## src/rtl/chronospatial_run_ctrl.sv

```systemverilog
// Run controller for the chronospatial 3-bit core: host command decode,
// program/register-A load strobes, run sequencing and output digit FIFO.
//
// Ports:
//   clk, rst_n                       clock, async active-low reset
//   host_valid/host_data/host_ready  byte command channel, [7:5] op, [4:0] arg
//   prog_wr_en/addr/data             registered program write strobe
//   rega_wr_en/rega_wr_data          registered register-A nibble strobe
//   core_run                         core reset release
//   core_halt/core_out_valid/core_reg_out  core status and output digits
//   out_valid/out_data/out_pop       first-word-fall-through FIFO head
//   done/timed_out/aborted/overflow  run status flags
module chronospatial_run_ctrl #(
  parameter int PROG_AW    = 4,
  parameter int FIFO_DEPTH = 8,
  parameter int MAX_CYC    = 4096
) (
  input  logic               clk,
  input  logic               rst_n,
  input  logic               host_valid,
  input  logic [7:0]         host_data,
  output logic               host_ready,
  output logic               prog_wr_en,
  output logic [PROG_AW-1:0] prog_wr_addr,
  output logic [2:0]         prog_wr_data,
  output logic               rega_wr_en,
  output logic [3:0]         rega_wr_data,
  output logic               core_run,
  input  logic               core_halt,
  input  logic               core_out_valid,
  input  logic [2:0]         core_reg_out,
  output logic               out_valid,
  output logic [2:0]         out_data,
  input  logic               out_pop,
  output logic               done,
  output logic               timed_out,
  output logic               aborted,
  output logic               overflow
);

  localparam int FAW = $clog2(FIFO_DEPTH);
  localparam int CW  = $clog2(MAX_CYC);

  typedef enum logic [1:0] {
    S_IDLE,
    S_RUN,
    S_DONE
  } state_t;

  state_t state;

  logic [PROG_AW-1:0] prog_ptr;
  logic [CW-1:0]      cyc_cnt;

  logic [2:0] mem [FIFO_DEPTH];
  logic [FAW-1:0] rd_ptr;
  logic [FAW-1:0] wr_ptr;
  logic [FAW:0]   count;

  logic       accept;
  logic [2:0] op;
  logic [4:0] arg;
  logic       cfg;
  logic       in_run;
  logic       cmd_prog;
  logic       cmd_rega;
  logic       cmd_clr;
  logic       cmd_start;
  logic       cmd_abort;
  logic       hit_to;
  logic       push;
  logic       pop;
  logic       full;
  logic       wr_ok;
  logic       unused_arg;

  assign accept     = host_valid & host_ready;
  assign op         = host_data[7:5];
  assign arg        = host_data[4:0];
  assign unused_arg = arg[4];
  assign in_run     = (state == S_RUN);
  assign cfg        = ~in_run;

  assign cmd_prog  = accept & cfg & (op == 3'b000);
  assign cmd_rega  = accept & cfg & (op == 3'b001);
  assign cmd_clr   = accept & cfg & (op == 3'b010);
  assign cmd_start = accept & cfg & (op == 3'b011);
  assign cmd_abort = accept & in_run & (op == 3'b100);

  assign hit_to = in_run & (cyc_cnt == CW'(MAX_CYC - 1));

  assign push  = in_run & core_out_valid;
  assign pop   = out_pop & out_valid;
  assign full  = (count == (FAW+1)'(FIFO_DEPTH));
  // a pop frees the slot in the same cycle, so a full FIFO still accepts
  assign wr_ok = push & (~full | pop);

  assign out_valid = (count != '0);
  assign out_data  = out_valid ? mem[rd_ptr] : 3'd0;

  always_ff @(posedge clk or negedge rst_n) begin
    if (!rst_n) begin
      state        <= S_IDLE;
      host_ready   <= 1'b1;
      prog_wr_en   <= 1'b0;
      prog_wr_addr <= '0;
      prog_wr_data <= '0;
      rega_wr_en   <= 1'b0;
      rega_wr_data <= '0;
      prog_ptr     <= '0;
      cyc_cnt      <= '0;
      core_run     <= 1'b0;
      done         <= 1'b0;
      timed_out    <= 1'b0;
      aborted      <= 1'b0;
      overflow     <= 1'b0;
    end else begin
      host_ready <= ~accept;
      prog_wr_en <= cmd_prog;
      rega_wr_en <= cmd_rega;
      if (cmd_prog) begin
        prog_wr_addr <= prog_ptr;
        prog_wr_data <= arg[2:0];
        prog_ptr     <= prog_ptr + 1'b1;
      end
      if (cmd_clr)
        prog_ptr <= '0;
      if (cmd_rega)
        rega_wr_data <= arg[3:0];
      if (push & full & ~pop)
        overflow <= 1'b1;
      unique case (state)
        S_IDLE, S_DONE: begin
          if (cmd_start) begin
            state     <= S_RUN;
            core_run  <= 1'b1;
            cyc_cnt   <= '0;
            done      <= 1'b0;
            timed_out <= 1'b0;
            aborted   <= 1'b0;
            overflow  <= 1'b0;
          end
        end
        S_RUN: begin
          cyc_cnt <= cyc_cnt + 1'b1;
          // halt beats timeout beats abort
          if (core_halt) begin
            state    <= S_DONE;
            core_run <= 1'b0;
            done     <= 1'b1;
          end else if (hit_to) begin
            state     <= S_DONE;
            core_run  <= 1'b0;
            done      <= 1'b1;
            timed_out <= 1'b1;
          end else if (cmd_abort) begin
            state    <= S_DONE;
            core_run <= 1'b0;
            done     <= 1'b1;
            aborted  <= 1'b1;
          end
        end
        default: begin
          state    <= S_IDLE;
          core_run <= 1'b0;
        end
      endcase
    end
  end

  always_ff @(posedge clk or negedge rst_n) begin
    if (!rst_n) begin
      rd_ptr <= '0;
      wr_ptr <= '0;
      count  <= '0;
    end else if (cmd_start) begin
      rd_ptr <= '0;
      wr_ptr <= '0;
      count  <= '0;
    end else begin
      if (wr_ok)
        wr_ptr <= wr_ptr + 1'b1;
      if (pop)
        rd_ptr <= rd_ptr + 1'b1;
      unique case ({wr_ok, pop})
        2'b10:   count <= count + 1'b1;
        2'b01:   count <= count - 1'b1;
        default: count <= count;
      endcase
    end
  end

  always_ff @(posedge clk) begin
    if (wr_ok)
      mem[wr_ptr] <= core_reg_out;
  end

endmodule

```

## config.mk

```make
export PLATFORM = asap7
export DESIGN_NAME = chronospatial_run_ctrl
export DESIGN_NICKNAME = d
export VERILOG_FILES = /design/src/rtl/chronospatial_run_ctrl.sv
export SDC_FILE = /design/constraint.sdc
export NUM_CORES = 1
export LEC_CHECK = 0
export BUFFER_PORTS_ARGS = -buffer_cell BUFx2_ASAP7_75t_R
export CAP_MARGIN = 0
export CORE_MARGIN = 2
export CORE_UTILIZATION = 48
export CORNER = TC
export CTS_CLUSTER_SIZE = 28
export DETAILED_ROUTE_END_ITERATION = 10
export PLACE_DENSITY = 0.78
export REMOVE_ABC_BUFFERS = 1
export SETUP_SLACK_MARGIN = 50.0
export SLEW_MARGIN = 10
export SYNTH_ARGS = -nofsm -noshare
export SYNTH_HDL_FRONTEND = slang
export SYNTH_SLANG_ARGS = --single-unit
```

## constraint.sdc

```tcl
# times in ps, capacitances in fF
create_clock -name clk -period 442 [get_ports clk]
set_input_delay 44.2 -clock clk [delete_from_list [all_inputs] [get_ports clk]]
set_output_delay 44.2 -clock clk [all_outputs]
set_load 2 [all_outputs]
```

==> reports/summary.md, run 1 <==
Setup repair after global routing left no endpoint under its margin. The total number of clock tree sinks came out at 70. STA classifies the critical path endpoint as a flop. Cells fill 56.6% of the core in the end. The horizontal extent of the die was 14.4 um.

The class of the tightest hold or removal check is in2async. The most common cell in the netlist was INVx1_ASAP7_75t_R. Using the TritonRoute via totals, the vias-per-cell ratio works out to 6.59. In this run, flip-flops and latches consume 42.1% of the power. The count of unique library cells instantiated by Yosys is 33, and the switching power share of the total is 36.7%. The fraction of registers with async set/reset is 65.7%. TritonCTS built the clock tree.

M3 wire length: 478 um. The critical path in this run is classified as reg2reg. The power dissipated by switching net loads is 217 uW. For the pin with the worst max-slew slack, the measured transition is 119 ps. Of the total power, combinational logic draws 39.5%.

Number of hold-slack violations in the final timing report: 0. The clock root buffer master was BUFx2_ASAP7_75t_R. On the final layout, the worst hold slack is 2.65 ps. Once detailed placement completed, the half-perimeter wirelength came to 697 um. The floorplan has 38 rows. The detailed router placed 3,657 vias in this run.

Summing the sequential cell areas from Yosys gives 46.9% of the chip area. The synthesis warning total was 1. Summed over all instances, the cell type with the most area after synthesis is DFFASRHQNx1_ASAP7_75t_R.

The number of global-route vias before repair was 3,347; the per-instance average area after synthesis was 0.135 um2. The area added between synthesis and finish was 15.5%; the max capacitance violation total was 0. The worst-case vdd ir drop is 4.49 mV. Number of routed nets with antenna violations: 0. Synthesis produced 385 cells. In this run the count of I/O pins placed on the die edge is 40. For this design the ratio of total power to cell area is 9820 nW/um2. The synthesized netlist occupies a cell area of 52.2 um2. For this run, the leading register cell type out of synthesis is DFFASRHQNx1_ASAP7_75t_R. By area the synthesized netlist is led by DFFASRHQNx1_ASAP7_75t_R, DFFHQNx1_ASAP7_75t_R, NAND2x1_ASAP7_75t_R, OA21x2_ASAP7_75t_R, INVx1_ASAP7_75t_R.

The maximum number of pins on one net before global-route repair is 26, and the share of the clock period used by the worst path after layout is 84.1%. Summed over all cells, the static leakage comes to 0.0425 uW. The worst clock skew is 6.02 ps, and the length of routed M4 wiring is 86 um. The CTS clock-pin slew for the worst setup and hold paths is 35 ps. The deepest level of the CTS H-tree was 3. After detailed routing, the number of remaining DRC violations is 0. The final wirelength came out at 946 um. Along the worst path, the maximum fanout reaches 7. The flop and latch count out of synthesis works out to 70. The area enclosed by the die boundary is 208 um2, and the number of detailed-routing iterations run before antenna repair is 4. Upper clock frequency limit: 2690 MHz.

The post-route netlist has 29.6% of its cells at a drive strength greater than 1. The repair_antennas step left the layout with diodes totalling 0. From bottom edge to top edge, the die measures 14.4 um. Setup violations remaining at the end of the flow were counted as 0.

Buffers inserted during clock tree synthesis total 9. In the final routing, the length of wire on M2 measures 355 um. The run finished with clean final reports. For this run the aggregate overflow at the end of global routing stands at 0. After floorplanning, the core was sized to cover 106 um2.

The first routing iteration left 159 violations. For the final count of pins violating max slew, the log shows 0. The clock network accounts for 18.4% of the total power. Summed over its instances, the top area cell type makes up 33.4% of the synthesized netlist area. The clock passes through at most 2 buffers. The logs give 49.0% for the initial core utilization and 418 ps for the arrival time of data at the critical path endpoint. The summed negative setup slack over all endpoints is 0 ps, and the shortest clock period the worst path allows after layout is 372 ps. The worst pin sits at a relative slew slack of 62.9%. The first global-routing pass estimated 1580 um of wire.

The count of nets after finishing was 492. The internal power of the cells totals 374 uW. At the later pin of the worst-skew pair, clock insertion delay measures 64 ps.

After detailed routing, the average wire length per cell comes to 1.70 um. Routability-driven placement congestion ratio: 0.568. Kind of launch point of the worst setup path: a flop.

Counting instances in the post-synthesis netlist gives the leading cell types as INVx1_ASAP7_75t_R, DFFASRHQNx1_ASAP7_75t_R, NAND2x1_ASAP7_75t_R. The number of input and output port buffers inserted was 38; the data required time at the worst endpoint was 488 ps. The all-layer global routing usage was 5.64%.
## layer usage
layer / vias to the layer above / GRT usage (%) / part of all wire, %
M1: 1423 / - / -
M2: 2006 / 12.4 / 38
M3: 197 / 11.2 / 51
M4: 31 / 2.33 / 9.1
M5: 0 / 1.69 / 2.6
M6: 0 / 0 / 0
M7: - / 0 / 0
## area by class of cell
class	instances	area (um2)
Tap cell	76	2.22
Tie cell	46	2.01
Clock buffer	15	1.30
Sequential cell	70	24.4
Multi-Input combinational cell	237	23.7
Inverter	59	2.60
Clock inverter	1	0.0729
Timing Repair Buffer	51	3.89
Fill cell	579	46.1
## path summary, 6_finish.rpt
path                            depth (start not counted)            start  slack, ps         endpoint
worst min-delay path                                    2            rst_n          3        rd_ptr[2]
worst max register to register                          9         count[1]         70         count[2]
worst max-delay path                                    9         count[1]         70         count[2]
max in group asynchronous                               3            rst_n        337         count[1]
min in group clk                                        3       host_valid          9       host_ready
worst min register to register                          1  prog_wr_addr[0]         56  prog_wr_addr[0]
## layout by cell type (no fill, tap or decap), types with 2 or more instances in the layout
cell                     netlist  routed
INVx1_ASAP7_75t_R             58      58
BUFx2_ASAP7_75t_R             17      57
DFFASRHQNx1_ASAP7_75t_R       46      46
TIEHIx1_ASAP7_75t_R            1      46
NAND2x1_ASAP7_75t_R           45      45
OA21x2_ASAP7_75t_R            35      35
DFFHQNx1_ASAP7_75t_R          24      24
AO21x1_ASAP7_75t_R            22      21
OR3x1_ASAP7_75t_R             18      18
OAI21x1_ASAP7_75t_R           15      15
AND3x1_ASAP7_75t_R            14      14
OA211x2_ASAP7_75t_R           14      14
NOR2x1_ASAP7_75t_R            13      13
AND2x2_ASAP7_75t_R            13      13
OR4x1_ASAP7_75t_R             10      10
OR5x1_ASAP7_75t_R              9       9
AOI21x1_ASAP7_75t_R            7       7
OR2x2_ASAP7_75t_R              4       4
BUFx3_ASAP7_75t_R              0       4
XNOR2x2_ASAP7_75t_R            3       3
AO21x2_ASAP7_75t_R             1       2
AND4x1_ASAP7_75t_R             2       2
OAI22x1_ASAP7_75t_R            2       2
AO32x1_ASAP7_75t_R             2       2
BUFx4f_ASAP7_75t_R             0       2
## state kept, by name, indices dropped and copies added, names as in the netlist, 2 cells and up
register      flops
mem              24
cyc_cnt          12
count             4
prog_ptr          4
prog_wr_addr      4
rega_wr_data      4
prog_wr_data      3
rd_ptr            3
wr_ptr            3
state             2
## critical path: stages, from the launching register on
cell and delay (ps):
DFFASRHQNx1_ASAP7_75t_R 80, AND3x1_ASAP7_75t_R 52, AO21x2_ASAP7_75t_R 45, NOR2x1_ASAP7_75t_R 32, INVx1_ASAP7_75t_R 23, FAx1_ASAP7_75t_R 20
INVx1_ASAP7_75t_R 22, AO31x2_ASAP7_75t_R 32, AND3x1_ASAP7_75t_R 25, OA21x2_ASAP7_75t_R 22
## metrics by stage
stage	instances	area [um2]	power [uW]	setup slack [ps]
3_5_place_dp	529	58.0	479	56.0
2_1_floorplan	412	52.7	427	76.6
6_report	555	60.2	591	70.5
3_3_place_gp	529	58.0	475	62.0
4_1_cts	554	60.1	590	55.9
5_1_grt	555	60.2	613	59.2
## power by group through the flow
stage / clock, uW / sequential, uW / combinational (uW)
4_1_cts: 110 / 256 / 224
6_report: 109 / 249 / 233
3_3_place_gp: 0 / 266 / 209
3_5_place_dp: 0 / 267 / 212
2_1_floorplan: 0 / 262 / 166
5_1_grt: 116 / 252 / 246
## repair_timing
item / in CTS / in global routing
endpoints found under the setup margin: 4 / 4
cloned: 0 / 0
setup buffers: 2 / 1
gates resized for setup: 0 / 1
pin swaps: 0 / 0
hold buffers: 7 / 0
hold endpoints to repair: 29 / 0
## logic make-up (layout without fill, tap and decap cells)
kind of cell / Yosys count / count (layout) / share of synthesized area, %
XOR/XNOR: 3 / 3 / 0.923
AND/OR/NAND/NOR: 132 / 132 / 23.3
buffers and inverters: 77 / 126 / 7.63
AO/OA/AOI/OAI: 101 / 101 / 20.8
other: 1 / 46 / 0.0839
flip-flops: 70 / 70 / 46.9
adder cells (fa/ha/maj): 1 / 1 / 0.391
(Power assumes the default switching activity.)
==> inputs of run 2 (changes only) <==
clock period = 350 ps   (was 442 ps; I/O delays follow)
==> reports/summary.md, run 2 (synthesis results as in run 1) <==
The logs give 3 (-1) for the number of detailed-routing iterations run before antenna repair and 715 um (+2.6%) for the half-perimeter wire length after detailed placement. The logs give 7.41 ps (+1.40 ps) for the worst clock skew and 0 (unchanged) for the number of routed nets with antenna violations. The run gives 315 ps (-173 ps) as the data required time at the worst endpoint. For the headroom to the max-slew limit, the log shows 61.0% (-1.9 points). Utilization of the core after routing: 59.6% (+3.0 points). For the worst-case vdd ir drop, the log shows 5.28 mV (+18%). The logs give 0 (unchanged) for the antenna diode instance count and 1590 um (+1.1%) for the first-pass GRT wire length. The slew at the pin with the worst max-slew slack was 125 ps (+6.03 ps); the number of fill cells was 551 (-4.8%). The number of vias per cell works out to 6.40 (-2.9%). The count of boundary I/O pins came out at 40 (unchanged).

Timing would allow up to 3060 MHz. The count of nets after finishing is 527 (+7.1%). The fraction of layout cells with a size suffix above 1 works out to 35.1% (+5.4 points).

Horizontal extent of the die: 14.4 um (unchanged). The average wire per standard cell was 1.68 um (-1.3%). The flip-flop and latch area came out at 24.4 um2 (unchanged).

The critical path in this run is classified as reg2out. TritonCTS built the clock tree. The logs give 0 (unchanged) for the final count of pins violating max slew and 27 (+3.8%) for the maximum number of pins on one net before global-route repair. Area of the multi-input gates: 23.8 um2 (+0.25%). The final critical-path setup slack is 23.2 ps (-47.3 ps), and the number of input and output port buffers inserted is 38 (unchanged). The run gives 3,481 (+4.0%) as the number of global-route vias before repair. The run gives 5.80% (+0.15 points) as the all-layer global routing usage. The run gives 31.4 ps (-24.6 ps) as the post-placement setup slack. Setup repair after global routing could not meet its margin everywhere. In the final layout, the registers with the most flip-flops are mem (24), cyc_cnt (12). The tools report the vias after detailed routing as 3,770 (+3.1%).

The top cell types in the final layout, fill and taps aside, are BUFx2_ASAP7_75t_R, INVx1_ASAP7_75t_R, DFFASRHQNx1_ASAP7_75t_R, TIEHIx1_ASAP7_75t_R, NAND2x1_ASAP7_75t_R. The most critical setup path has its startpoint at rd_ptr[0]. Following the worst setup path forward leads to its endpoint at out_data[2]. The arrival time of data at the critical path endpoint was 292 ps (-126 ps). The register bank with the most flops was mem. Kind of launch point of the worst setup path: a flop. The number of flip-flops in the largest register was 24 (unchanged); the maximum count of clock buffers along a single path was 2 (unchanged).

The number of setup violations in the final report is 0 (unchanged). The clock period could shrink to 327 ps. In this run the critical register-to-register path is captured at cyc_cnt[10]. The routability-driven placement congestion ratio is 0.544 (-4.4%), and the depth of the most critical reg-to-reg path is 5 (-4). The root buffer cell chosen for the clock tree is BUFx2_ASAP7_75t_R. The logs give 38 (unchanged) for the row count and 70 (unchanged) for the total number of clock tree sinks.

The final wirelength came out at 991 um (+4.8%). The total leakage power was 0.0477 uW (+12%); the initial core utilization was 49.0% (unchanged). Max capacitance violation total: 0 (unchanged). The library cell used most frequently in the layout, excluding fill and tap cells, is BUFx2_ASAP7_75t_R.

The total congestion overflow is 0 (unchanged). The peak fanout along the critical path is 26 (+19). For the number of hold-slack violations in the final timing report, the log shows 0 (unchanged). Total power density per cell area: 12,500 nW/um2 (+27%). Start of the worst register-to-register path: cyc_cnt[0].

The flow ran to the end, and the final reports show no timing, DRC or antenna violations. The latest clock arrival within the worst-skew pair is 67 ps (+3 ps). The CTS clock-pin slew for the worst setup and hold paths is 34 ps (about the same). Area added between synthesis and finish: 21.6%.

The share of the clock period used by the worst path after layout is 93.4%. The run gives 3 (unchanged) as the deepest level of the CTS H-tree. The logs give 54 ps (-17 ps) for the internal reg-to-reg setup slack and 208 um2 (unchanged) for the area enclosed by the die boundary.

The placeable core region was 106 um2 (unchanged); the die span in y was 14.4 um (unchanged). The run gives 0 (unchanged) as the DRC violation count after routing. The class of the tightest hold or removal check is in2reg.

The run gives 130 (-18%) as the number of DRC violations after detailed-routing iteration 0. The number of buffers created by CTS is 9 (unchanged). The tools report the element type at the critical path end as an output port.
-- run 2: metrics by stage --
stage	TNS [ps]	std cells	total power [uW]	hold slack, ps	cell area (um2)
6_report	0	589	794	9.92	63.4
5_1_grt	0	589	822	4.14	63.4
4_1_cts	0	579	789	0.532	62.5
3_5_place_dp	0	538	617	57.4	58.8
3_3_place_gp	0	538	611	57.2	58.8
2_1_floorplan	-15.4	412	539	8.33	52.7
-- run 2: worst min-delay path by stage --
stage | start | end | slack (ps) | depth (start not counted)
final | host_data[5] | prog_wr_addr[0] | 10 | 3
after global routing | host_data[6] | prog_ptr[2] | 4 | 3
after CTS | host_data[0] | rega_wr_data[0] | 0.5 | 3
after detailed placement | timed_out | timed_out | 57 | 1
after global placement | timed_out | timed_out | 57 | 1
after floorplan | rst_n | host_ready | 8 | 0
-- run 2: cell type report --
class / instances / area share, %
clock buffer: 13 / 2.23
clock inverter: 2 / 0.230
inverter: 59 / 4.09
multi-input combinational: 237 / 37.5
sequential: 70 / 38.5
tap: 76 / 3.49
tie: 46 / 3.17
timing repair buffer: 86 / 10.8
-- run 2: repair_timing --
action,4_1_cts,5_1_grt
setup buffers,10,6
gates resized for setup,7,2
setup endpoints to repair,14,15
hold buffers,16,4
hold endpoints to repair,62,7
pin swaps,1,2
-- run 2: power by group --
group          internal [uW]  total (uW)  switching, uW
clock network           70.8         153           82.3
registers                265         301           36.2
logic                    176         340            164
total                    512         794            282
-- run 2: metal layers --
layer  global-route usage [%]  vias to the layer above  wire length [um]  part of all wire, %
M4                       2.85                       30                86                  8.7
M1                          -                     1492                 -                    -
M7                          0                        -                 0                    0
M3                       12.0                      178               517                   52
M2                       11.5                     2070               361                   36
M5                       1.86                        0                25                  2.5
M6                          0                        0                 0                    0
-- run 2: critical path: stages, from the launching register on --
cell                     delay (ps)
DFFASRHQNx1_ASAP7_75t_R          68
BUFx10_ASAP7_75t_R               33
NAND2x1_ASAP7_75t_R              11
OA211x2_ASAP7_75t_R              38
OR3x1_ASAP7_75t_R                29
AND3x1_ASAP7_75t_R               17
BUFx2_ASAP7_75t_R                21
==> inputs of run 3 (changes only) <==
CELL_PAD_IN_SITES_DETAIL_PLACEMENT = 0   (was not set)
CELL_PAD_IN_SITES_GLOBAL_PLACEMENT = 2   (was not set)
CORE_UTILIZATION = 40   (was 48)
PLACE_DENSITY = 0.91   (was 0.78)
==> reports/summary.md, run 3 (synthesis results as in run 1) <==
The clock root buffer master was BUFx4_ASAP7_75t_R. Data required time at the worst endpoint: 315 ps (about the same). For the number of routed nets with antenna violations, the log shows 0 (unchanged).

Number of detailed-routing iterations run before antenna repair: 4 (+1). For the M3 track demand over resource, the log shows 9.40% (-2.6 points). The run gives 3,307 (-5.0%) as the number of global-route vias before repair. The run gives 543 (+0.93%) as the instance count after placement with tap cells included. The instance count along the most critical hold path was 3 (unchanged). The peak fanout along the critical path was 27 (+3.8%); the worst clock skew was 4.06 ps (-3.35 ps).

For the final count of pins violating max slew, the log shows 0 (unchanged). TritonCTS built the clock tree. The die span in y came out at 15.4 um (+6.9%). The kind of launch point of the worst setup path was a flop. The total leakage power came out at 0.0460 uW (-3.5%).

The horizontal extent of the die came out at 15.4 um (+6.9%). The register bank with the most flops was mem. The flip-flop and latch area was 24.4 um2 (unchanged). After global routing, the most crowded layer is M2.

The number of flip-flops in the largest register came out at 24 (unchanged). The run finished with clean final reports. Total number of clock tree sinks: 70 (unchanged). The critical path in this run is classified as reg2out. The critical path goes through BUFx10 -> NAND2x1 -> OA211x2 -> OR3x1 -> AND3x1 -> BUFx3. The DRC violation count after routing was 0 (unchanged). Headroom to the max-slew limit: 45.8% (-15 points). Area of the multi-input gates: 23.8 um2 (+0.12%).

The tools report the vias after detailed routing as 3,727 (-1.1%). On the critical path, the stage with the largest delay is an instance of DFFASRHQNx1_ASAP7_75t_R. The logs give 55 ps (+2 ps) for the internal reg-to-reg setup slack and 0 (unchanged) for the max capacitance violation total. The area added between synthesis and finish is 19.4%, and the routability-driven placement congestion ratio is 0.517 (-4.9%).

The fraction of layout cells with a size suffix above 1 was 32.9% (-2.2 points). Setup repair after global routing could not meet its margin everywhere. The tools report the arrival time of data at the critical path endpoint as 280 ps (-12 ps). Depth of the most critical reg-to-reg path: 5 (unchanged). The initial core utilization is 41.5% (-7.5 points), and the critical path's largest stage delay is 61 ps (-7 ps). The slew at the pin with the worst max-slew slack came out at 174 ps (+48.8 ps).

The antenna diode instance count is 0 (unchanged), and the number of hold-slack violations in the final timing report is 0 (unchanged). The number of vias per cell is 6.46 (+0.92%). The area enclosed by the die boundary is 238 um2 (+14%), and the half-perimeter wire length after detailed placement is 718 um (+0.34%). The row count was 41 (+7.9%). The maximum count of clock buffers along a single path came out at 2 (unchanged).

The run gives 11.8% (+0.33 points) as the M2 usage in global routing. In the final layout, the registers with the most flip-flops are mem (24), cyc_cnt (12). For the placeable core region, the log shows 126 um2 (+18%).

The worst setup path is captured at an output port. The average wire per standard cell is 1.75 um (+3.8%), and the number of fill cells is 657 (+19%). In this run the critical register-to-register path is launched from cyc_cnt[0]. Count of nets after finishing: 508 (-3.6%). Fraction of M4 tracks used by global routing: 2.05% (-0.80 points). The run gives 3.00 mV (-43%) as the worst-case vdd ir drop. The run gives 1010 um (+1.7%) as the final wirelength. The shortest clock period the worst path allows after layout was 315 ps (-11.8 ps); the number of non-filler instances in the completed layout was 577 (-2.0%).

Number of DRC violations after detailed-routing iteration 0: 83 (-36%). The tightest min-delay check is of the in2reg type. The first-pass GRT wire length is 1630 um (+2.1%). The tools report the number of buffers created by CTS as 9 (unchanged). Sink of the worst hold path: host_ready. Leaving out fill and tap cells, the most frequent cells in the layout are INVx1_ASAP7_75t_R, DFFASRHQNx1_ASAP7_75t_R, TIEHIx1_ASAP7_75t_R.

The endpoint of the most critical register-to-register path was cyc_cnt[10]. Share of the clock period used by the worst path after layout: 90.0% (-3.4 points). The post-placement setup slack came out at 31.3 ps (-0.117 ps). The total congestion overflow was 0 (unchanged); the number of input and output port buffers inserted was 38 (unchanged).

The tools report the maximum number of pins on one net before global-route repair as 37 (+37%). The launch instance of the worst min-delay path is host_valid. The run gives 3180 MHz (+3.8%) as the upper clock frequency limit. The logs give 3 (unchanged) for the deepest level of the CTS H-tree and 63 ps (-4 ps) for the latest clock arrival within the worst-skew pair.

The tools report the all-layer global routing usage as 5.17% (-0.63 points). The logs give 40 (unchanged) for the count of boundary I/O pins and 3.50 ps (-6.43 ps) for the final worst hold slack. The CTS clock-pin slew for the worst setup and hold paths came out at 24 ps (-11 ps). The total power density per cell area works out to 12,800 nW/um2 (+2.2%).

The final critical-path setup slack was 35.0 ps (+11.8 ps). The library cell used most frequently in the layout, excluding fill and tap cells, is INVx1_ASAP7_75t_R. The number of setup violations in the final report was 0 (unchanged).
==> run 3: routing by layer <==
metal / up-vias / routed length [um]
M7: - / 0
M6: 0 / 0
M5: 0 / 34
M4: 39 / 83
M3: 165 / 467
M2: 2068 / 423
M1: 1455 / -
==> run 3: layout make-up <==
type                            count  share of cell area (%)
Tie cell                           46                    3.23
Inverter                           59                    4.21
Clock inverter                      2                   0.257
Sequential cell                    70                    39.2
Clock buffer                       14                    2.41
Tap cell                           82                    3.84
Multi-Input combinational cell    237                    38.2
Timing Repair Buffer               67                    8.61
==> run 3: stage by stage <==
stage	total power (uW)	setup TNS [ps]	cell area [um2]	util [%]
global placement	614	0	58.9	46.9
global route	827	0	62.3	49.6
detailed placement	618	0	58.9	46.9
finish	796	0	62.3	49.6
CTS	798	0	62.0	49.4
floorplan	539	-15.4	52.7	-
==> run 3: report_power, final <==
| part | switching (uW) | internal, uW | leakage [uW] |
|---|---|---|---|
| registers | 38.7 | 266 | 0.0128 |
| clock network | 84.7 | 76.4 | 0.00197 |
| logic | 159 | 172 | 0.0313 |
==> run 3: how the worst max path moves through the flow <==
stage	from	to	slack, ps
after detailed placement	count[1]	count[2]	31
after global placement	count[1]	count[2]	37
after global routing	rd_ptr[1]	out_data[0]	26
after floorplan	count[0]	count[2]	-15
final	rd_ptr[0]	out_data[0]	35
after CTS	rd_ptr[1]	out_data[0]	35
==> run 3: worst max-delay path, delay by kind of cell, from the launching register on <==
kind                   cells  cell delay [ps]
flip-flops                 1               61
AND/OR/NAND/NOR            3               60
buffers and inverters      2               52
AO/OA/AOI/OAI              1               38
==> run 3: repair_timing <==
action,4_1_cts,5_1_grt
pin swaps,1,3
setup buffers,8,3
gates resized for setup,11,2
hold endpoints to repair,16,0
endpoints found under the setup margin,9,20
hold buffers,7,0
